### src/rtl/oam_write_queue_pkg.sv
// Shared constants for the OAM write queue: field codes, drain FSM states
// and the field-width helper.
package oam_write_queue_pkg;

   typedef enum logic [1:0] {
      FIELD_X    = 2'd0,
      FIELD_Y    = 2'd1,
      FIELD_TILE = 2'd2,
      FIELD_ATTR = 2'd3
   } oam_field_e;

   typedef enum logic [1:0] {
      ST_IDLE    = 2'd0,
      ST_DRAIN   = 2'd1,
      ST_WAIT_VB = 2'd2
   } drain_state_e;

   localparam int unsigned BYTE_FIELD_W = 8;

   // Tile and attribute fields only carry an 8-bit value.
   function automatic logic is_byte_field(input logic [1:0] field);
      return (field == FIELD_TILE) || (field == FIELD_ATTR);
   endfunction

endpackage

### src/rtl/oam_write_queue_fifo.sv
// Circular FIFO holding pending OAM writes; pushes and pops arrive pre-qualified.
module oam_fifo #(
   parameter int unsigned DEPTH = 8,
   parameter int unsigned WIDTH = 18
) (
   input  logic                    clk,
   input  logic                    rst_ni,
   input  logic                    push_i,
   input  logic                    pop_i,
   input  logic [WIDTH-1:0]        wdata_i,
   output logic [WIDTH-1:0]        head_c_o,
   output logic [$clog2(DEPTH):0]  count_o
);

   localparam int unsigned PTR_W = $clog2(DEPTH);
   localparam int unsigned CNT_W = PTR_W + 1;

   logic [WIDTH-1:0] mem_q [DEPTH];
   logic [PTR_W-1:0] wptr_q, wptr_d;
   logic [PTR_W-1:0] rptr_q, rptr_d;
   logic [CNT_W-1:0] count_q, count_d;

   // Storage is deliberately left unreset.
   always_ff @(posedge clk) begin
      if (push_i) begin
         mem_q[wptr_q] <= wdata_i;
      end
   end

   always_comb begin
      wptr_d  = wptr_q;
      rptr_d  = rptr_q;
      count_d = count_q;
      if (push_i) begin
         wptr_d = wptr_q + PTR_W'(1);
      end
      if (pop_i) begin
         rptr_d = rptr_q + PTR_W'(1);
      end
      case ({push_i, pop_i})
         2'b10:   count_d = count_q + CNT_W'(1);
         2'b01:   count_d = count_q - CNT_W'(1);
         default: count_d = count_q;
      endcase
   end

   always_ff @(posedge clk) begin
      if (!rst_ni) begin
         wptr_q  <= '0;
         rptr_q  <= '0;
         count_q <= '0;
      end else begin
         wptr_q  <= wptr_d;
         rptr_q  <= rptr_d;
         count_q <= count_d;
      end
   end

   assign head_c_o = mem_q[rptr_q];
   assign count_o  = count_q;

endmodule

### src/rtl/oam_write_queue.sv
// Buffers CPU OAM writes and replays them into OAM, in order, only during vblank.
module oam_write_queue
   import oam_write_queue_pkg::*;
#(
   parameter int unsigned DEPTH  = 8,
   parameter int unsigned SNUM_W = 6,
   parameter int unsigned DATA_W = 10
) (
   input  logic                    clk,
   input  logic                    rst,
   input  logic                    oam_we,
   input  logic [SNUM_W-1:0]       oam_snum,
   input  logic [1:0]              oam_field,
   input  logic [DATA_W-1:0]       oam_data,
   input  logic                    vblank,
   output logic                    cpu_stall,
   output logic                    oam_wr_en,
   output logic [SNUM_W+1:0]       oam_wr_addr,
   output logic [DATA_W-1:0]       oam_wr_data,
   output logic [$clog2(DEPTH):0]  count,
   output logic                    overflow,
   output logic                    drain_done
);

   localparam int unsigned PTR_W   = $clog2(DEPTH);
   localparam int unsigned CNT_W   = PTR_W + 1;
   localparam int unsigned ADDR_W  = SNUM_W + 2;
   localparam int unsigned ENTRY_W = ADDR_W + DATA_W;
   localparam logic [DATA_W-1:0] BYTE_MASK = DATA_W'({BYTE_FIELD_W{1'b1}});

   drain_state_e      state_q, state_d;
   logic [CNT_W-1:0]  fifo_count;
   logic [ENTRY_W-1:0] wr_entry, head_entry;
   logic [DATA_W-1:0] data_masked;
   logic              full, push_ok, pop, last_pop;

   logic              wr_en_q, wr_en_d;
   logic [ADDR_W-1:0] wr_addr_q, wr_addr_d;
   logic [DATA_W-1:0] wr_data_q, wr_data_d;
   logic              overflow_q, overflow_d;
   logic              done_q, done_d;

   // Full is judged on the registered count, so a pop never makes room the same cycle.
   assign full        = (fifo_count == CNT_W'(DEPTH));
   assign push_ok     = oam_we && !full;
   assign data_masked = is_byte_field(oam_field) ? (oam_data & BYTE_MASK) : oam_data;
   assign wr_entry    = {oam_snum, oam_field, data_masked};

   oam_fifo #(
      .DEPTH (DEPTH),
      .WIDTH (ENTRY_W)
   ) u_fifo (
      .clk      (clk),
      .rst_ni   (rst),
      .push_i   (push_ok),
      .pop_i    (pop),
      .wdata_i  (wr_entry),
      .head_c_o (head_entry),
      .count_o  (fifo_count)
   );

   // Drain FSM: the first pop happens on the cycle vblank is seen with data queued.
   always_comb begin
      state_d  = state_q;
      pop      = 1'b0;
      last_pop = 1'b0;
      case (state_q)
         ST_IDLE: begin
            if (vblank) begin
               if (fifo_count != '0) begin
                  pop      = 1'b1;
                  last_pop = (fifo_count == CNT_W'(1)) && !push_ok;
                  state_d  = last_pop ? ST_WAIT_VB : ST_DRAIN;
               end else begin
                  state_d = ST_WAIT_VB;
               end
            end
         end
         ST_DRAIN: begin
            if (!vblank) begin
               state_d = ST_IDLE;
            end else if (fifo_count == '0) begin
               state_d = ST_WAIT_VB;
            end else begin
               pop      = 1'b1;
               last_pop = (fifo_count == CNT_W'(1)) && !push_ok;
               if (last_pop) begin
                  state_d = ST_WAIT_VB;
               end
            end
         end
         ST_WAIT_VB: begin
            if (!vblank) begin
               state_d = ST_IDLE;
            end else if (push_ok || (fifo_count != '0)) begin
               state_d = ST_DRAIN;
            end
         end
         default: state_d = ST_IDLE;
      endcase
   end

   always_comb begin
      wr_en_d    = pop;
      wr_addr_d  = wr_addr_q;
      wr_data_d  = wr_data_q;
      done_d     = last_pop;
      overflow_d = overflow_q || (oam_we && full);
      if (pop) begin
         wr_addr_d = head_entry[ENTRY_W-1 -: ADDR_W];
         wr_data_d = head_entry[DATA_W-1:0];
      end
   end

   always_ff @(posedge clk) begin
      if (!rst) begin
         state_q    <= ST_IDLE;
         wr_en_q    <= 1'b0;
         wr_addr_q  <= '0;
         wr_data_q  <= '0;
         overflow_q <= 1'b0;
         done_q     <= 1'b0;
      end else begin
         state_q    <= state_d;
         wr_en_q    <= wr_en_d;
         wr_addr_q  <= wr_addr_d;
         wr_data_q  <= wr_data_d;
         overflow_q <= overflow_d;
         done_q     <= done_d;
      end
   end

   assign cpu_stall   = full;
   assign oam_wr_en   = wr_en_q;
   assign oam_wr_addr = wr_addr_q;
   assign oam_wr_data = wr_data_q;
   assign count       = fifo_count;
   assign overflow    = overflow_q;
   assign drain_done  = done_q;

endmodule

### config.mk
export PLATFORM = ihp-sg13g2
export DESIGN_NAME = oam_write_queue
export DESIGN_NICKNAME = d
export VERILOG_FILES = /design/src/rtl/oam_write_queue_pkg.sv /design/src/rtl/oam_write_queue_fifo.sv /design/src/rtl/oam_write_queue.sv
export SDC_FILE = /design/constraint.sdc
export NUM_CORES = 1
export LEC_CHECK = 0
export ABC_AREA = 1
export BUFFER_PORTS_ARGS = -buffer_cell sg13g2_buf_2
export CORE_MARGIN = 18
export CORE_UTILIZATION = 48
export DETAILED_ROUTE_END_ITERATION = 6
export PLACE_DENSITY_LB_ADDON = 0.25
export SYNTH_ARGS = -nofsm -noshare
export SYNTH_HDL_FRONTEND = slang
export SYNTH_SLANG_ARGS = --single-unit
### constraint.sdc
create_clock -name clk -period 2.6 [get_ports clk]
set_clock_uncertainty 0.15 [all_clocks]
set_input_delay 0.13 -clock clk [delete_from_list [all_inputs] [get_ports clk]]
set_output_delay 0.13 -clock clk [all_outputs]
set_load 0.03 [all_outputs]
### ihp-sg13g2_excerpts/config.mk
# From ihp-sg13g2/config.mk (excerpt)
# The design's config.mk overrides what is set with ?=.
export DONT_USE_CELLS += \
sg13g2_lgcp_1 \
sg13g2_sighold \
sg13g2_slgcp_1 \
sg13g2_dfrbp_2
export MIN_ROUTING_LAYER    ?= Metal2
export MAX_ROUTING_LAYER    ?= Metal5
### ihp-sg13g2_excerpts/tech.lef
# From ihp-sg13g2/lef/sg13g2_tech.lef (excerpt)
LAYER Metal2
  TYPE ROUTING ;
  DIRECTION VERTICAL ;
  PITCH 0.48 ;
  WIDTH 0.20 ;
END Metal2
LAYER Metal3
  TYPE ROUTING ;
  DIRECTION HORIZONTAL ;
  PITCH 0.42 ;
  WIDTH 0.20 ;
END Metal3
LAYER Metal4
  TYPE ROUTING ;
  DIRECTION VERTICAL ;
  PITCH 0.48 ;
  WIDTH 0.20 ;
END Metal4
LAYER Metal5
  TYPE ROUTING ;
  DIRECTION HORIZONTAL ;
  PITCH 0.42 ;
  WIDTH 0.20 ;
END Metal5
# From ihp-sg13g2/lef/sg13g2_stdcell.lef (excerpt)
SITE CoreSite
  CLASS CORE ;
  SIZE 0.48 BY 3.78 ;
END CoreSite
### ihp-sg13g2_excerpts/setRC.tcl
# From ihp-sg13g2/setRC.tcl (excerpt)
# kohm/um and pF/um, for estimates until the routed wires are extracted.
set_layer_rc -layer Metal2 -resistance 2.53519E-03 -capacitance 1.69121E-04
set_layer_rc -layer Metal3 -resistance 1.54329E-03 -capacitance 1.82832E-04
set_layer_rc -layer Metal4 -resistance 6.31424E-04 -capacitance 1.66454E-04
set_layer_rc -layer Metal5 -resistance 6.84051E-04 -capacitance 8.57431E-05
set_wire_rc -signal -resistance 2.07259E-03 -capacitance 1.73072E-04
set_wire_rc -clock -resistance 2.48603E-03 -capacitance 1.44812E-04
### ihp-sg13g2_excerpts/cells.lib
/* Excerpt of the cell library that the flow read, with its values unchanged. It holds, for a
   selection of cell families, the type with the most total area after synthesis (run 1). Some cells
   of the worst setup path after synthesis (run 1) are included. Some of that path's arcs have their
   delay table, with only the index points near the path's slews and loads. Of an arc's conditions,
   only those that set its delay on the path are kept. The other tables are samples, cut to their
   first index points. Everything else is left out. */
/* ihp-sg13g2/lib/sg13g2_stdcell_typ_1p20V_25C.lib */
library (sg13g2_stdcell_typ_1p20V_25C) {
  delay_model : table_lookup;
  capacitive_load_unit (1,pf);
  leakage_power_unit : "1pW";
  time_unit : "1ns";
  voltage_unit : "1V";
  input_threshold_pct_fall : 50;
  input_threshold_pct_rise : 50;
  nom_temperature : 25;
  nom_voltage : 1.2;
  output_threshold_pct_fall : 50;
  output_threshold_pct_rise : 50;
  slew_lower_threshold_pct_fall : 20;
  slew_lower_threshold_pct_rise : 20;
  slew_upper_threshold_pct_fall : 80;
  slew_upper_threshold_pct_rise : 80;
  operating_conditions (sg13g2_stdcell_typ_1p20V_25C) {
    process : 1;
    temperature : 25;
    voltage : 1.2;
  }
  lu_table_template (TIMING_DELAY_7x7ds1) {
    variable_1 : input_net_transition;
    variable_2 : total_output_net_capacitance;
  }
  power_lut_template (passive_POWER_7x1ds1) {
    variable_1 : input_transition_time;
  }
  cell (sg13g2_a21oi_1) {
    area : 9.072;
    cell_leakage_power : 114.477;
    pin (Y) {
      direction : "output";
      function : "!((A1*A2)+B1)";
    }
    pin (A1) {
      direction : "input";
      capacitance : 0.00301392;
    }
    pin (A2) {
      direction : "input";
      capacitance : 0.00304949;
    }
    pin (B1) {
      direction : "input";
      capacitance : 0.00287829;
    }
  }
  cell (sg13g2_a21oi_2) {
    area : 14.5152;
    pin (Y) {
      direction : "output";
      function : "!((A1*A2)+B1)";
      timing () {
        related_pin : "B1";
        timing_sense : negative_unate;
        timing_type : combinational;
        when : "(A1 * !A2)";
        cell_rise (TIMING_DELAY_7x7ds1) {
          index_1 ("0.0186, 0.0966");
          index_2 ("0.001, 0.0468, 0.078");
          values ( \
            "0.0401992, 0.177198, 0.267732", \
            "0.0660543, 0.212434, 0.303201" \
          );
        }
      }
    }
    pin (A1) {
      direction : "input";
      capacitance : 0.00581304;
    }
    pin (A2) {
      direction : "input";
      capacitance : 0.00608028;
    }
    pin (B1) {
      direction : "input";
      capacitance : 0.00564011;
    }
  }
  cell (sg13g2_buf_16) {
    area : 45.36;
    pin (X) {
      direction : "output";
      function : "A";
      timing () {
        related_pin : "A";
        timing_sense : positive_unate;
        timing_type : combinational;
        cell_rise (TIMING_DELAY_7x7ds1) {
          index_1 ("0.0186, 0.0966");
          index_2 ("0.001, 0.3744, 0.624");
          values ( \
            "0.0559696, 0.129942, 0.174003", \
            "0.09361, 0.168776, 0.212744" \
          );
        }
      }
    }
    pin (A) {
      direction : "input";
      capacitance : 0.0170499;
    }
  }
  cell (sg13g2_dfrbpq_1) {
    area : 48.9888;
    cell_leakage_power : 510.516;
    pin (Q) {
      direction : "output";
      function : "IQ";
    }
    pin (CLK) {
      direction : "input";
      capacitance : 0.00276968;
      internal_power () {
        rise_power (passive_POWER_7x1ds1) {
          index_1 ("0.0186, 0.0966, 0.174");
          values ( \
            "0.0110468, 0.0106605, 0.0106869" \
          );
        }
      }
    }
    pin (D) {
      direction : "input";
      capacitance : 0.00141962;
    }
    pin (RESET_B) {
      direction : "input";
      capacitance : 0.00508666;
    }
    ff (IQ,IQN) {
      clear : "RESET_B'";
      clocked_on : "CLK";
      next_state : "D";
    }
  }
  cell (sg13g2_nand2_1) {
    area : 7.2576;
    cell_leakage_power : 81.2456;
    pin (Y) {
      direction : "output";
      function : "!(A*B)";
    }
    pin (A) {
      direction : "input";
      capacitance : 0.00288593;
    }
    pin (B) {
      direction : "input";
      capacitance : 0.00297812;
    }
  }
  cell (sg13g2_nand3_1) {
    area : 9.072;
    pin (Y) {
      direction : "output";
      function : "!(A*B*C)";
      timing () {
        related_pin : "A";
        timing_sense : negative_unate;
        timing_type : combinational;
        cell_rise (TIMING_DELAY_7x7ds1) {
          index_1 ("0.0186, 0.0966, 0.174");
          index_2 ("0.001, 0.0234");
          values ( \
            "0.0256186, 0.0893872", \
            "0.0492942, 0.132368", \
            "0.0610425, 0.166523" \
          );
        }
      }
    }
    pin (A) {
      direction : "input";
      capacitance : 0.00287977;
    }
    pin (B) {
      direction : "input";
      capacitance : 0.00300949;
    }
    pin (C) {
      direction : "input";
      capacitance : 0.00297917;
    }
  }
  cell (sg13g2_nor2_2) {
    area : 10.8864;
    pin (Y) {
      direction : "output";
      function : "!(A+B)";
      timing () {
        related_pin : "B";
        timing_sense : negative_unate;
        timing_type : combinational;
        cell_rise (TIMING_DELAY_7x7ds1) {
          index_1 ("0.0186, 0.0966");
          index_2 ("0.001, 0.0234");
          values ( \
            "0.0310609, 0.0993172", \
            "0.0515849, 0.133242" \
          );
        }
      }
    }
    pin (A) {
      direction : "input";
      capacitance : 0.00580332;
    }
    pin (B) {
      direction : "input";
      capacitance : 0.00560432;
    }
  }
  cell (sg13g2_o21ai_1) {
    area : 9.072;
    cell_leakage_power : 126.64;
    pin (Y) {
      direction : "output";
      function : "!((A1+A2)*B1)";
    }
    pin (A1) {
      direction : "input";
      capacitance : 0.00337155;
    }
    pin (A2) {
      direction : "input";
      capacitance : 0.0033406;
    }
    pin (B1) {
      direction : "input";
      capacitance : 0.00320963;
    }
  }
}
-- Word level (Yosys, flattened, before mapping)
Memory sizes are Yosys's and may differ from the RTL's. A register that Yosys moved wholly into a read port is not among the register bits.
Index checks and enable logic that the tools add are counted.
W data, S select, Z words.
- input port bits: 22
- RAM bits: 144
- logic and storage cells: 60
- memories: 1
- output and inout bits: 26
- register bits: 15
- memory list (name ; words ; bits a word ; rd ports ; clocked after memory_dff ; wr ports ; line ; source):
    u_fifo.mem_q ; 8 ; 18 ; 1 ; 1 ; 1 ; oam_write_queue_fifo.sv:18 ; logic [WIDTH-1:0] mem_q [DEPTH];
- equal/unequal tests: 11
- mux-type cells: 23
- add/subtract/negate cells: 4
- reductions and logical operators: 14
- operators with widths (kind ; count):
    $mux W2 ; 8
    $mux W1 ; 10
    $mux W10 ; 1
    $eq A2 B2 Y1 const B ; 4
    $pmux W4 S2 ; 1
    $add A3 B1 Y3 const B ; 2
    $pmux W2 S3 ; 1
    $add A4 B1 Y4 const B ; 1
    $eq A2 B1 Y1 const B ; 2
    $eq A4 B1 Y1 const B ; 1
    $eq A4 B4 Y1 const B ; 1
    $logic_not A4 Y1 ; 1
    $ne A4 B4 Y1 const B ; 1
    $pmux W1 S2 ; 2
    $reduce_bool A4 Y1 ; 1
    $sub A4 B1 Y4 const B ; 1
    $logic_and A1 B1 Y1 ; 3
    $logic_not A1 Y1 ; 3
    $logic_or A1 B1 Y1 ; 3
    $ne A3 B3 Y1 const B ; 1
    $reduce_and A3 Y1 ; 1
    $logic_not A2 Y1 ; 1
    $ne A2 B2 Y1 const B ; 1
    $reduce_bool A2 Y1 ; 1

-- Longest topological paths before layout
Gate-level depths: netlist (run 1).
- depth after elaboration: 9
- mapped depth: 10
- gate-level depth less buffers: 9

-- Hierarchy
A second synthesis (run 1) with hierarchy kept.
- cells, all modules: 950
- area, all modules: 16119.1 sq um
- by module, submodules not included (module ; sequential area each (sq um) ; area an instance (sq um) ; times used ; cells each):
    oam_fifo ; 7691.2 ; 13956.4 ; 1 ; 825
    oam_write_queue ; 1126.7 ; 2162.8 ; 1 ; 125

-- Least setup slack after synthesis (run 1)
No wires, ideal clock.
- path kind: register -> register
- from: reg u_fifo.count_q[0] (netlist: u_fifo.count_o[0])
- to: mem u_fifo.mem_q[7][8]
- path slack: 1249 ps
- data required time: 2327 ps
- path buffers: 2
- arrival time: 1078 ps
- period minus slack after synthesis: 1351 ps
- cell stages (with the launch flop): 11
- library setup time: 123 ps
- cell sequence: dfrbpq_1 -> nor2_2 -> nand3_1 -> nand2_2 -> nor2b_2 -> nand2_2 -> nor2_2 -> buf_8 -> buf_16 -> nor2_2 -> a21oi_2
- word-level cells in the longest chain between the ends: 5
- RTL lines (element ; line ; source):
    from (decl) ; oam_write_queue_fifo.sv:21 ; logic [CNT_W-1:0] count_q, count_d;
    from (signal assigned) ; oam_write_queue_fifo.sv:55 ; count_q <= count_d;
    $eq A4 B4 Y1 ; oam_write_queue.sv:44 ; assign full = (fifo_count == CNT_W'(DEPTH));
    $logic_not A1 Y1 ; oam_write_queue.sv:45 ; assign push_ok = oam_we && !full;
    $logic_and A1 B1 Y1 ; oam_write_queue.sv:45 ;
    $mux W1 ; oam_write_queue_fifo.sv:25 ; if (push_i) begin
    $mux W1 (implied by the code) ; oam_write_queue_fifo.sv:26 ; mem_q[wptr_q] <= wdata_i;
    to (decl) ; oam_write_queue_fifo.sv:18 ;
No other way between the ends.

-- Worst setup path in the final report (run 1)
- from: reg u_fifo.count_q[1] (netlist: u_fifo.count_o[1])
- to: mem u_fifo.mem_q[0][16]
The elaborated chain is that of the path after synthesis.

-- The excerpt's cells in the synthesized netlist (run 1)
- cells by type (library cell ; count ; area (sq um)):
    dfrbpq_1 ; 177 ; 8671.0
    nand2_1 ; 184 ; 1335.4
    o21ai_1 ; 117 ; 1061.4
    nand3_1 ; 95 ; 861.8
    a21oi_1 ; 72 ; 653.2
    a21oi_2 ; 21 ; 304.8
    nor2_2 ; 21 ; 228.6
    buf_16 ; 5 ; 226.8
    other types (19) ; 237 ; 2260.7
    total ; 929 ; 15603.8

-- Worst setup path after synthesis (run 1), arc by arc
No wires, ideal clock.
- path kind: register -> register
- clock arrival at the launching flip-flop: 0.0000 ns
- arc by arc (library cell ; pins ; transitions ; input transition (ns) ; fanout ; output load (pF) ; arc delay (ns)):
    dfrbpq_1 ; CLK->Q ; rise->rise ; 0.0000 ; 6 ; 0.0504 ; 0.2876
    nor2_2 ; A->Y ; rise->fall ; 0.2114 ; 5 ; 0.0167 ; 0.1110
    nand3_1 ; A->Y ; fall->rise ; 0.0749 ; 2 ; 0.0086 ; 0.0691
    nand2_2 ; A->Y ; rise->fall ; 0.0722 ; 7 ; 0.0225 ; 0.0961
    nor2b_2 ; A->Y ; fall->rise ; 0.0846 ; 5 ; 0.0175 ; 0.1018
    nand2_2 ; A->Y ; rise->fall ; 0.0983 ; 3 ; 0.0137 ; 0.0828
    nor2_2 ; B->Y ; fall->rise ; 0.0651 ; 1 ; 0.0087 ; 0.0695
    buf_8 ; A->X ; rise->rise ; 0.0613 ; 10 ; 0.0730 ; 0.1050
    buf_16 ; A->X ; rise->rise ; 0.0506 ; 10 ; 0.0575 ; 0.0827
    nor2_2 ; B->Y ; rise->fall ; 0.0296 ; 1 ; 0.0055 ; 0.0286
    a21oi_2 ; B1->Y ; fall->rise ; 0.0253 ; 1 ; 0.0014 ; 0.0436
- arrival time: 1.0778 ns
- data required time: 2.3266 ns
- path slack: 1.2489 ns

==> reports/results.ini, run 1 <==
[status]
status=finished with violations
violations=fanout limit

[final_layout]
diodes=0
syn2layout_area_growth_pct=20.51
fin_util=0.5880
fillers=1697
multiInputGateArea_um2=5643
final_cell_mix=nand2_1, dfrbpq_1, tiehi
stdcell_count=1255
fin_nets=1264
final_layout_size_suffix_gt1_frac=0.1227
final_common_cell=nand2_1
final_area_um2=18800
final-seq-area_um2=8671

[power_and_ir_drop]
leakagePower_nw=934.0
cellPowerDensity_nw_per_um2=448.9
finalPower_mw=8.441
ir_worst_vdd_v=0.008129

[synthesis]
netlist_area_um2=15600
ys_seq_area_frac=0.5557
ys_seq_elements=177
yosys_warnings=1
synth_cells=929
syn_area_per_cell_um2=16.80
synthDistinctLibCells=27

[timing]
drv_fanout=1
hold_viol_final=0
drv_slew=0
tightest_slew_ps=363.7
period_share=0.7014
timing.final.ws_setup_ps=776.4
fin_hold_ws_ps=131.0
finalSetupViolCount=0
slew_headroom=0.8549
fin_crit_ps=1824
tns_ps=0
clock.fmax_mhz=548.4
grt_setup_unrepaired=false

[critical_path]
startpoint=u_fifo.count_o[1]
r2r-end=u_fifo.mem_q[0][16]
critPathMaxFanout=8
path_class=reg -> reg
cp-end-kind=register
required_ps=2680
worstPathArrival_ps=1910
r2r_cells=8
r2r_setup_slack_ps=780
setup.worst_path.start_class=register
critPathCapture=u_fifo.mem_q[0][16]
r2r-start=u_fifo.count_o[1]

[global_route]
antenna_found_initial=0
grt_pass1_wl_mm=45.24
grt_use_total=0.08236
grt_pass1_vias=7017
grt_overflow_total=0
grt_max_degree=17

[routing]
drt_iter0_markers=253
wirelength_mm=28.91
drc_errors=0
viasPerCell=5.426
dr_wl_metal3_mm=13.92
drtPass1Iterations=4
wl_metal2_mm=14.42
metal4RoutedLength_um=566
vias=6810
ant_nets=0
wire_per_inst_um=23.04

[clock_network]
htree_levels=5
clock_path_buffers=3
cts_resized=0
path_clk_slew_ps=30
cts_tree=built
cts.sinks=177
numCtsBuffers=49
insertion_delay_ps=370
cts-root-buf=buf_8

[worst_hold_path]
min_path_type=reg -> reg

[die]
die_h_um=216.3
tap_cells=0
dieWidth_um=216.3
core_area_um2=31980
initial_core_util=0.4879
num_rows=47
die-area_um2=46790
ioPinCount=48

[placement]
post-dp-hpwl_mm=21.36
finalWeightedCongestion=0.4890
place_inst=1168
place_ws_ps=826.9
port_buffers=47
place_area_um2=16840

[flow_run]
max_cap_violations=0

==> cells in the mapped netlist <==
cell type	count	area [µm²]
a21oi_1	72	653.2
a21oi_2	21	304.8
a22oi_1	1	10.85
buf_1	17	123.4
buf_16	5	226.8
buf_2	12	108.9
buf_4	9	130.6
buf_8	19	448.2
dfrbpq_1	177	8671
inv_1	39	212.3
inv_2	2	14.52
inv_8	1	18.14
nand2_1	184	1335
nand2_2	7	76.20
nand2b_1	69	626.0
nand3_1	95	861.8
nand4_1	1	10.89
nor2_1	44	319.3
nor2_2	21	228.6
nor2b_1	1	9.072
nor2b_2	1	12.70
nor3_1	10	90.72
nor3_2	1	16.33
nor4_1	1	10.89
o21ai_1	117	1061
tiehi	1	7.258
xnor2_1	1	14.52
==> flip-flops by register name, indices dropped and copies added (netlist names) <==
register and count:
u_fifo.count_o 4, overflow 1, u_fifo.rptr_q 3, u_fifo.mem_q 144, state_q 2, oam_wr_data 10
drain_done 1, oam_wr_en 1, oam_wr_addr 8, u_fifo.wptr_q 3
==> cell families after synthesis <==
kind of cell,synth area share
compound gates,0.1301
xor+xnor,0.0009302
buf+inv,0.08221
flops,0.5557
other cells,0.0004651
simple gates,0.2306
==> repair_timing <==
item,4_1_cts,5_1_grt
setup buffers,0,0
hold buffers,23,0
endpoints found under the hold margin,146,0
==> critical path: stages (launching register included) <==
cell and delay [ps]:
dfrbpq_1 250, nor2_2 100, nand3_1 80, nand2_2 130, nor3_1 150, nand2_1 290
buf_2 220, buf_1 180, o21ai_1 130
==> routing by layer <==
metal   vias up  part of all wire  GRT usage
Metal5        -                 0          0
Metal4        0             0.020          0
Metal2     3057              0.50     0.1915
Metal1     3669                 -          -
Metal3       84              0.48     0.1428
==> cell type report <==
| cell class | count | area share |
|---|---|---|
| flip-flops and latches | 177 | 0.4611 |
| tie cells | 177 | 0.06831 |
| clock inverters | 15 | 0.004342 |
| multi-input cells | 647 | 0.3001 |
| clock buffers | 49 | 0.07999 |
| repair buffers | 148 | 0.07314 |
| inverters | 42 | 0.01303 |
==> report_power, final <==
| group | switching [mW] | internal (mW) |
|---|---|---|
| clock | 0.884 | 1.84 |
| sequential | 0.181 | 4.33 |
| combinational | 0.737 | 0.466 |
==> worst min-delay path by stage <==
stage                 start             endpoint  cells after the start
6_report           overflow             overflow                      2
5_1_grt         oam_data[7]   u_fifo.mem_q[3][7]                      4
4_1_cts            overflow             overflow                      2
2_1_floorplan  oam_field[1]  u_fifo.mem_q[3][11]                      2
3_3_place_gp       overflow             overflow                      2
3_5_place_dp       overflow             overflow                      2
No activity file was read; power rests on OpenSTA's default activity.
==> run 2, diff against run 1 <==
ABC_AREA = 0   (was 1)
clock period = 1.85 ns   (was 2.6 ns; I/O delays follow)
==> reports/results.ini, run 2 <==
[critical_path]
required_ps=1950  ; -730 ps
crit_cells=5  ; -3
r2r_cells=5  ; -3
cp_slowest_cell=buf_1
cpPeakStageDelay_ps=290  ; about the same
cp-end-kind=register
worst-path-buf-inv=1  ; -1
setup.worst_path.start_class=register
worstPathArrival_ps=1680  ; -230 ps
crit_chain=nor2b_2 -> a21o_1 -> nor4_2 -> buf_1 -> mux2_1
cp_top_family=simple AND/OR/NAND/NOR gates
path_class=reg -> reg
critPathMaxFanout=8  ; unchanged

[final_layout]
regMostFlops=u_fifo.mem_q
fin_util=0.5940  ; +0.005998
diodes=0  ; unchanged
final-seq-area_um2=8671  ; unchanged
final_layout_size_suffix_gt1_frac=0.1334  ; +0.01070
final_area_um2=18290  ; -2.7%
syn2layout_area_growth_pct=21.07
fin_nets=886  ; -30%
final_cell_mix=dfrbpq_1, tiehi, mux2_1
largest_reg_flops=144  ; unchanged
multiInputGateArea_um2=5430  ; -3.8%
fillers=1474  ; -13%
stdcell_count=877  ; -30%

[routing]
drtPass1Iterations=4  ; unchanged
vias=4970  ; -27%
wl_metal2_mm=12.78  ; -11%
drc_errors=0  ; unchanged
viasPerCell=5.667  ; +4.4%
drt_iter0_markers=158  ; -38%
metal4RoutedLength_um=286  ; -49%
dr_wl_metal3_mm=11.87  ; -15%
wire_per_inst_um=28.42  ; +23%
ant_nets=0  ; unchanged
wirelength_mm=24.93  ; -14%

[global_route]
grt_use_total=0.07416  ; -0.008202
antenna_found_initial=0  ; unchanged
grt_overflow_total=0  ; unchanged
grt_pass1_vias=5603  ; -20%
grt_max_degree=17  ; unchanged
grt_pass1_wl_mm=38.61  ; -15%

[power_and_ir_drop]
p_clk_frac=0.343  ; +0.020
leakagePower_nw=918.7  ; -1.6%
cellPowerDensity_nw_per_um2=610.5  ; +36%
power_switching_mw=1.887  ; +4.7%
seqPwrFrac=0.566  ; +0.032
power_frac_comb=0.092  ; -0.051
finalPower_mw=11.17  ; +32%
p_sw_frac=0.1690  ; -0.04452
ir_worst_vdd_v=0.007263  ; -11%
p_int_mw=9.280  ; +40%

[timing]
slew_headroom=0.8243  ; -0.03067
hold_viol_final=0  ; unchanged
drv_fanout=1  ; unchanged
tightest_slew_ps=440.6  ; +76.89 ps
fin_crit_ps=1575  ; -248.5 ps
timing.final.ws_setup_ps=274.9  ; -501.5 ps
period_share=0.8514  ; +0.1500
finalSetupViolCount=0  ; unchanged
grt_setup_unrepaired=false
drv_slew=0  ; unchanged
fin_hold_ws_ps=143.9  ; +12.93 ps
tns_ps=0  ; unchanged
clock.fmax_mhz=634.9  ; +16%

[die]
core_area_um2=30800  ; -3.7%
ioPinCount=48  ; unchanged
initial_core_util=0.4906  ; +0.002689
tap_cells=0  ; unchanged
die-area_um2=45550  ; -2.6%
num_rows=46  ; -2.1%
die_h_um=213.4  ; -1.3%
dieWidth_um=213.4  ; -1.3%

[clock_network]
path_clk_slew_ps=30  ; about the same
numCtsBuffers=49  ; unchanged
insertion_delay_ps=370  ; about the same
cts_setup_buffers=0  ; unchanged
htree_levels=5  ; unchanged
cts-root-buf=buf_8
cts.sinks=177  ; unchanged
clock_path_buffers=3  ; unchanged
cts_tree=built

[synthesis]
ys_seq_area_frac=0.5738  ; +0.01815
synth_top_area_frac=0.5738  ; +0.01815
yosysTopAreaCell=dfrbpq_1
synth_cells=572  ; -38%
synth.most_common_cell=dfrbpq_1
syn_area_per_cell_um2=26.42  ; +57%
yosys.area_share.simple=0.04383  ; -0.1868
yosys_warnings=1  ; unchanged
synth-xor-area-share=0.003842  ; +0.002912
synth_top_flop_cell=dfrbpq_1
synth_comb_area_leader=multiplexers
ys_seq_elements=177  ; unchanged
synthTopCellsByArea=dfrbpq_1, mux2_1, mux4_1
synthTopCellsByCount=dfrbpq_1, mux2_1, a21oi_1
netlist_area_um2=15110  ; -3.2%
muxShareOfSynthArea=0.2685  ; +0.2685
synthDistinctLibCells=32  ; +19%
synth_compound_area_frac=0.04323  ; -0.08689

[status]
violations=fanout limit
status=finished with violations

[placement]
place_area_um2=16330  ; -3.0%
place_ws_ps=272.9  ; -553.9 ps
post-dp-hpwl_mm=18.43  ; -14%
place_inst=790  ; -32%
finalWeightedCongestion=0.4618  ; -5.6%
port_buffers=47  ; unchanged

[worst_hold_path]
min_path_type=reg -> reg
worstHoldPathCells=2  ; unchanged

[flow_run]
max_cap_violations=0  ; unchanged

## run 2: cell types whose count changed in the layout (fill, tap and decap cells not counted), sizes merged, moves of 49 or more
cell and delta:
a21oi -49, nor2 -52, o21ai -98, mux2 +148, nand3 -88, nand2 -189, nand2b -68
## run 2: worst min-delay path: cells and delay by family (launching register included)
kind / cells / cell delay, ps
flops: 1 / 180
compound gates: 1 / 50
simple gates: 1 / 30
## run 2: area by class of cell
cell class	instances	share of cell area
inverters	6	0.001785
repair buffers	129	0.07051
flip-flops and latches	177	0.4740
tie cells	177	0.07022
clock inverters	15	0.004463
clock buffers	49	0.08222
multi-input cells	324	0.2968
## run 2: power by group through the flow
| stage | clock [mW] | combinational (mW) | sequential [mW] |
|---|---|---|---|
| final | 3.83 | 1.02 | 6.32 |
| after global routing | 4.03 | 1.12 | 6.37 |
| after CTS | 3.86 | 1.03 | 6.32 |
| after detailed placement | 0 | 0.990 | 6.37 |
| after global placement | 0 | 0.972 | 6.34 |
| after floorplan | 0 | 0.800 | 6.29 |
## run 2: what timing repair did
| item | CTS | global route |
|---|---|---|
| gates resized for setup | 0 | 0 |
| hold buffers | 23 | 0 |
| endpoints found under the hold margin | 159 | 0 |
## run 2: routing by layer
layer | global-route usage | up-vias | part of all wire
Metal1 | - | 2663 | -
Metal2 | 0.1719 | 2254 | 0.51
Metal3 | 0.1284 | 53 | 0.48
Metal4 | 0.0004857 | 0 | 0.011
Metal5 | 0 | - | 0
## run 2: final timing paths
kind | from | endpoint | slack, ps
setup / recovery | u_fifo.count_o[2] | u_fifo.mem_q[0][10] | 270
hold / removal | overflow | overflow | 140
setup reg to reg | u_fifo.count_o[2] | u_fifo.mem_q[0][10] | 270
hold reg to reg | overflow | overflow | 140
## run 2: logic make-up (layout without fill, tap and decap cells)
logic type	count (synthesis)	in the layout
other	1	177
xor gates and xnor gates	4	4
DFF	177	177
AOI/OAI and AO/OA	69	69
buffers and inverters	70	199
and+or+nand+nor	67	67
muxes	184	184
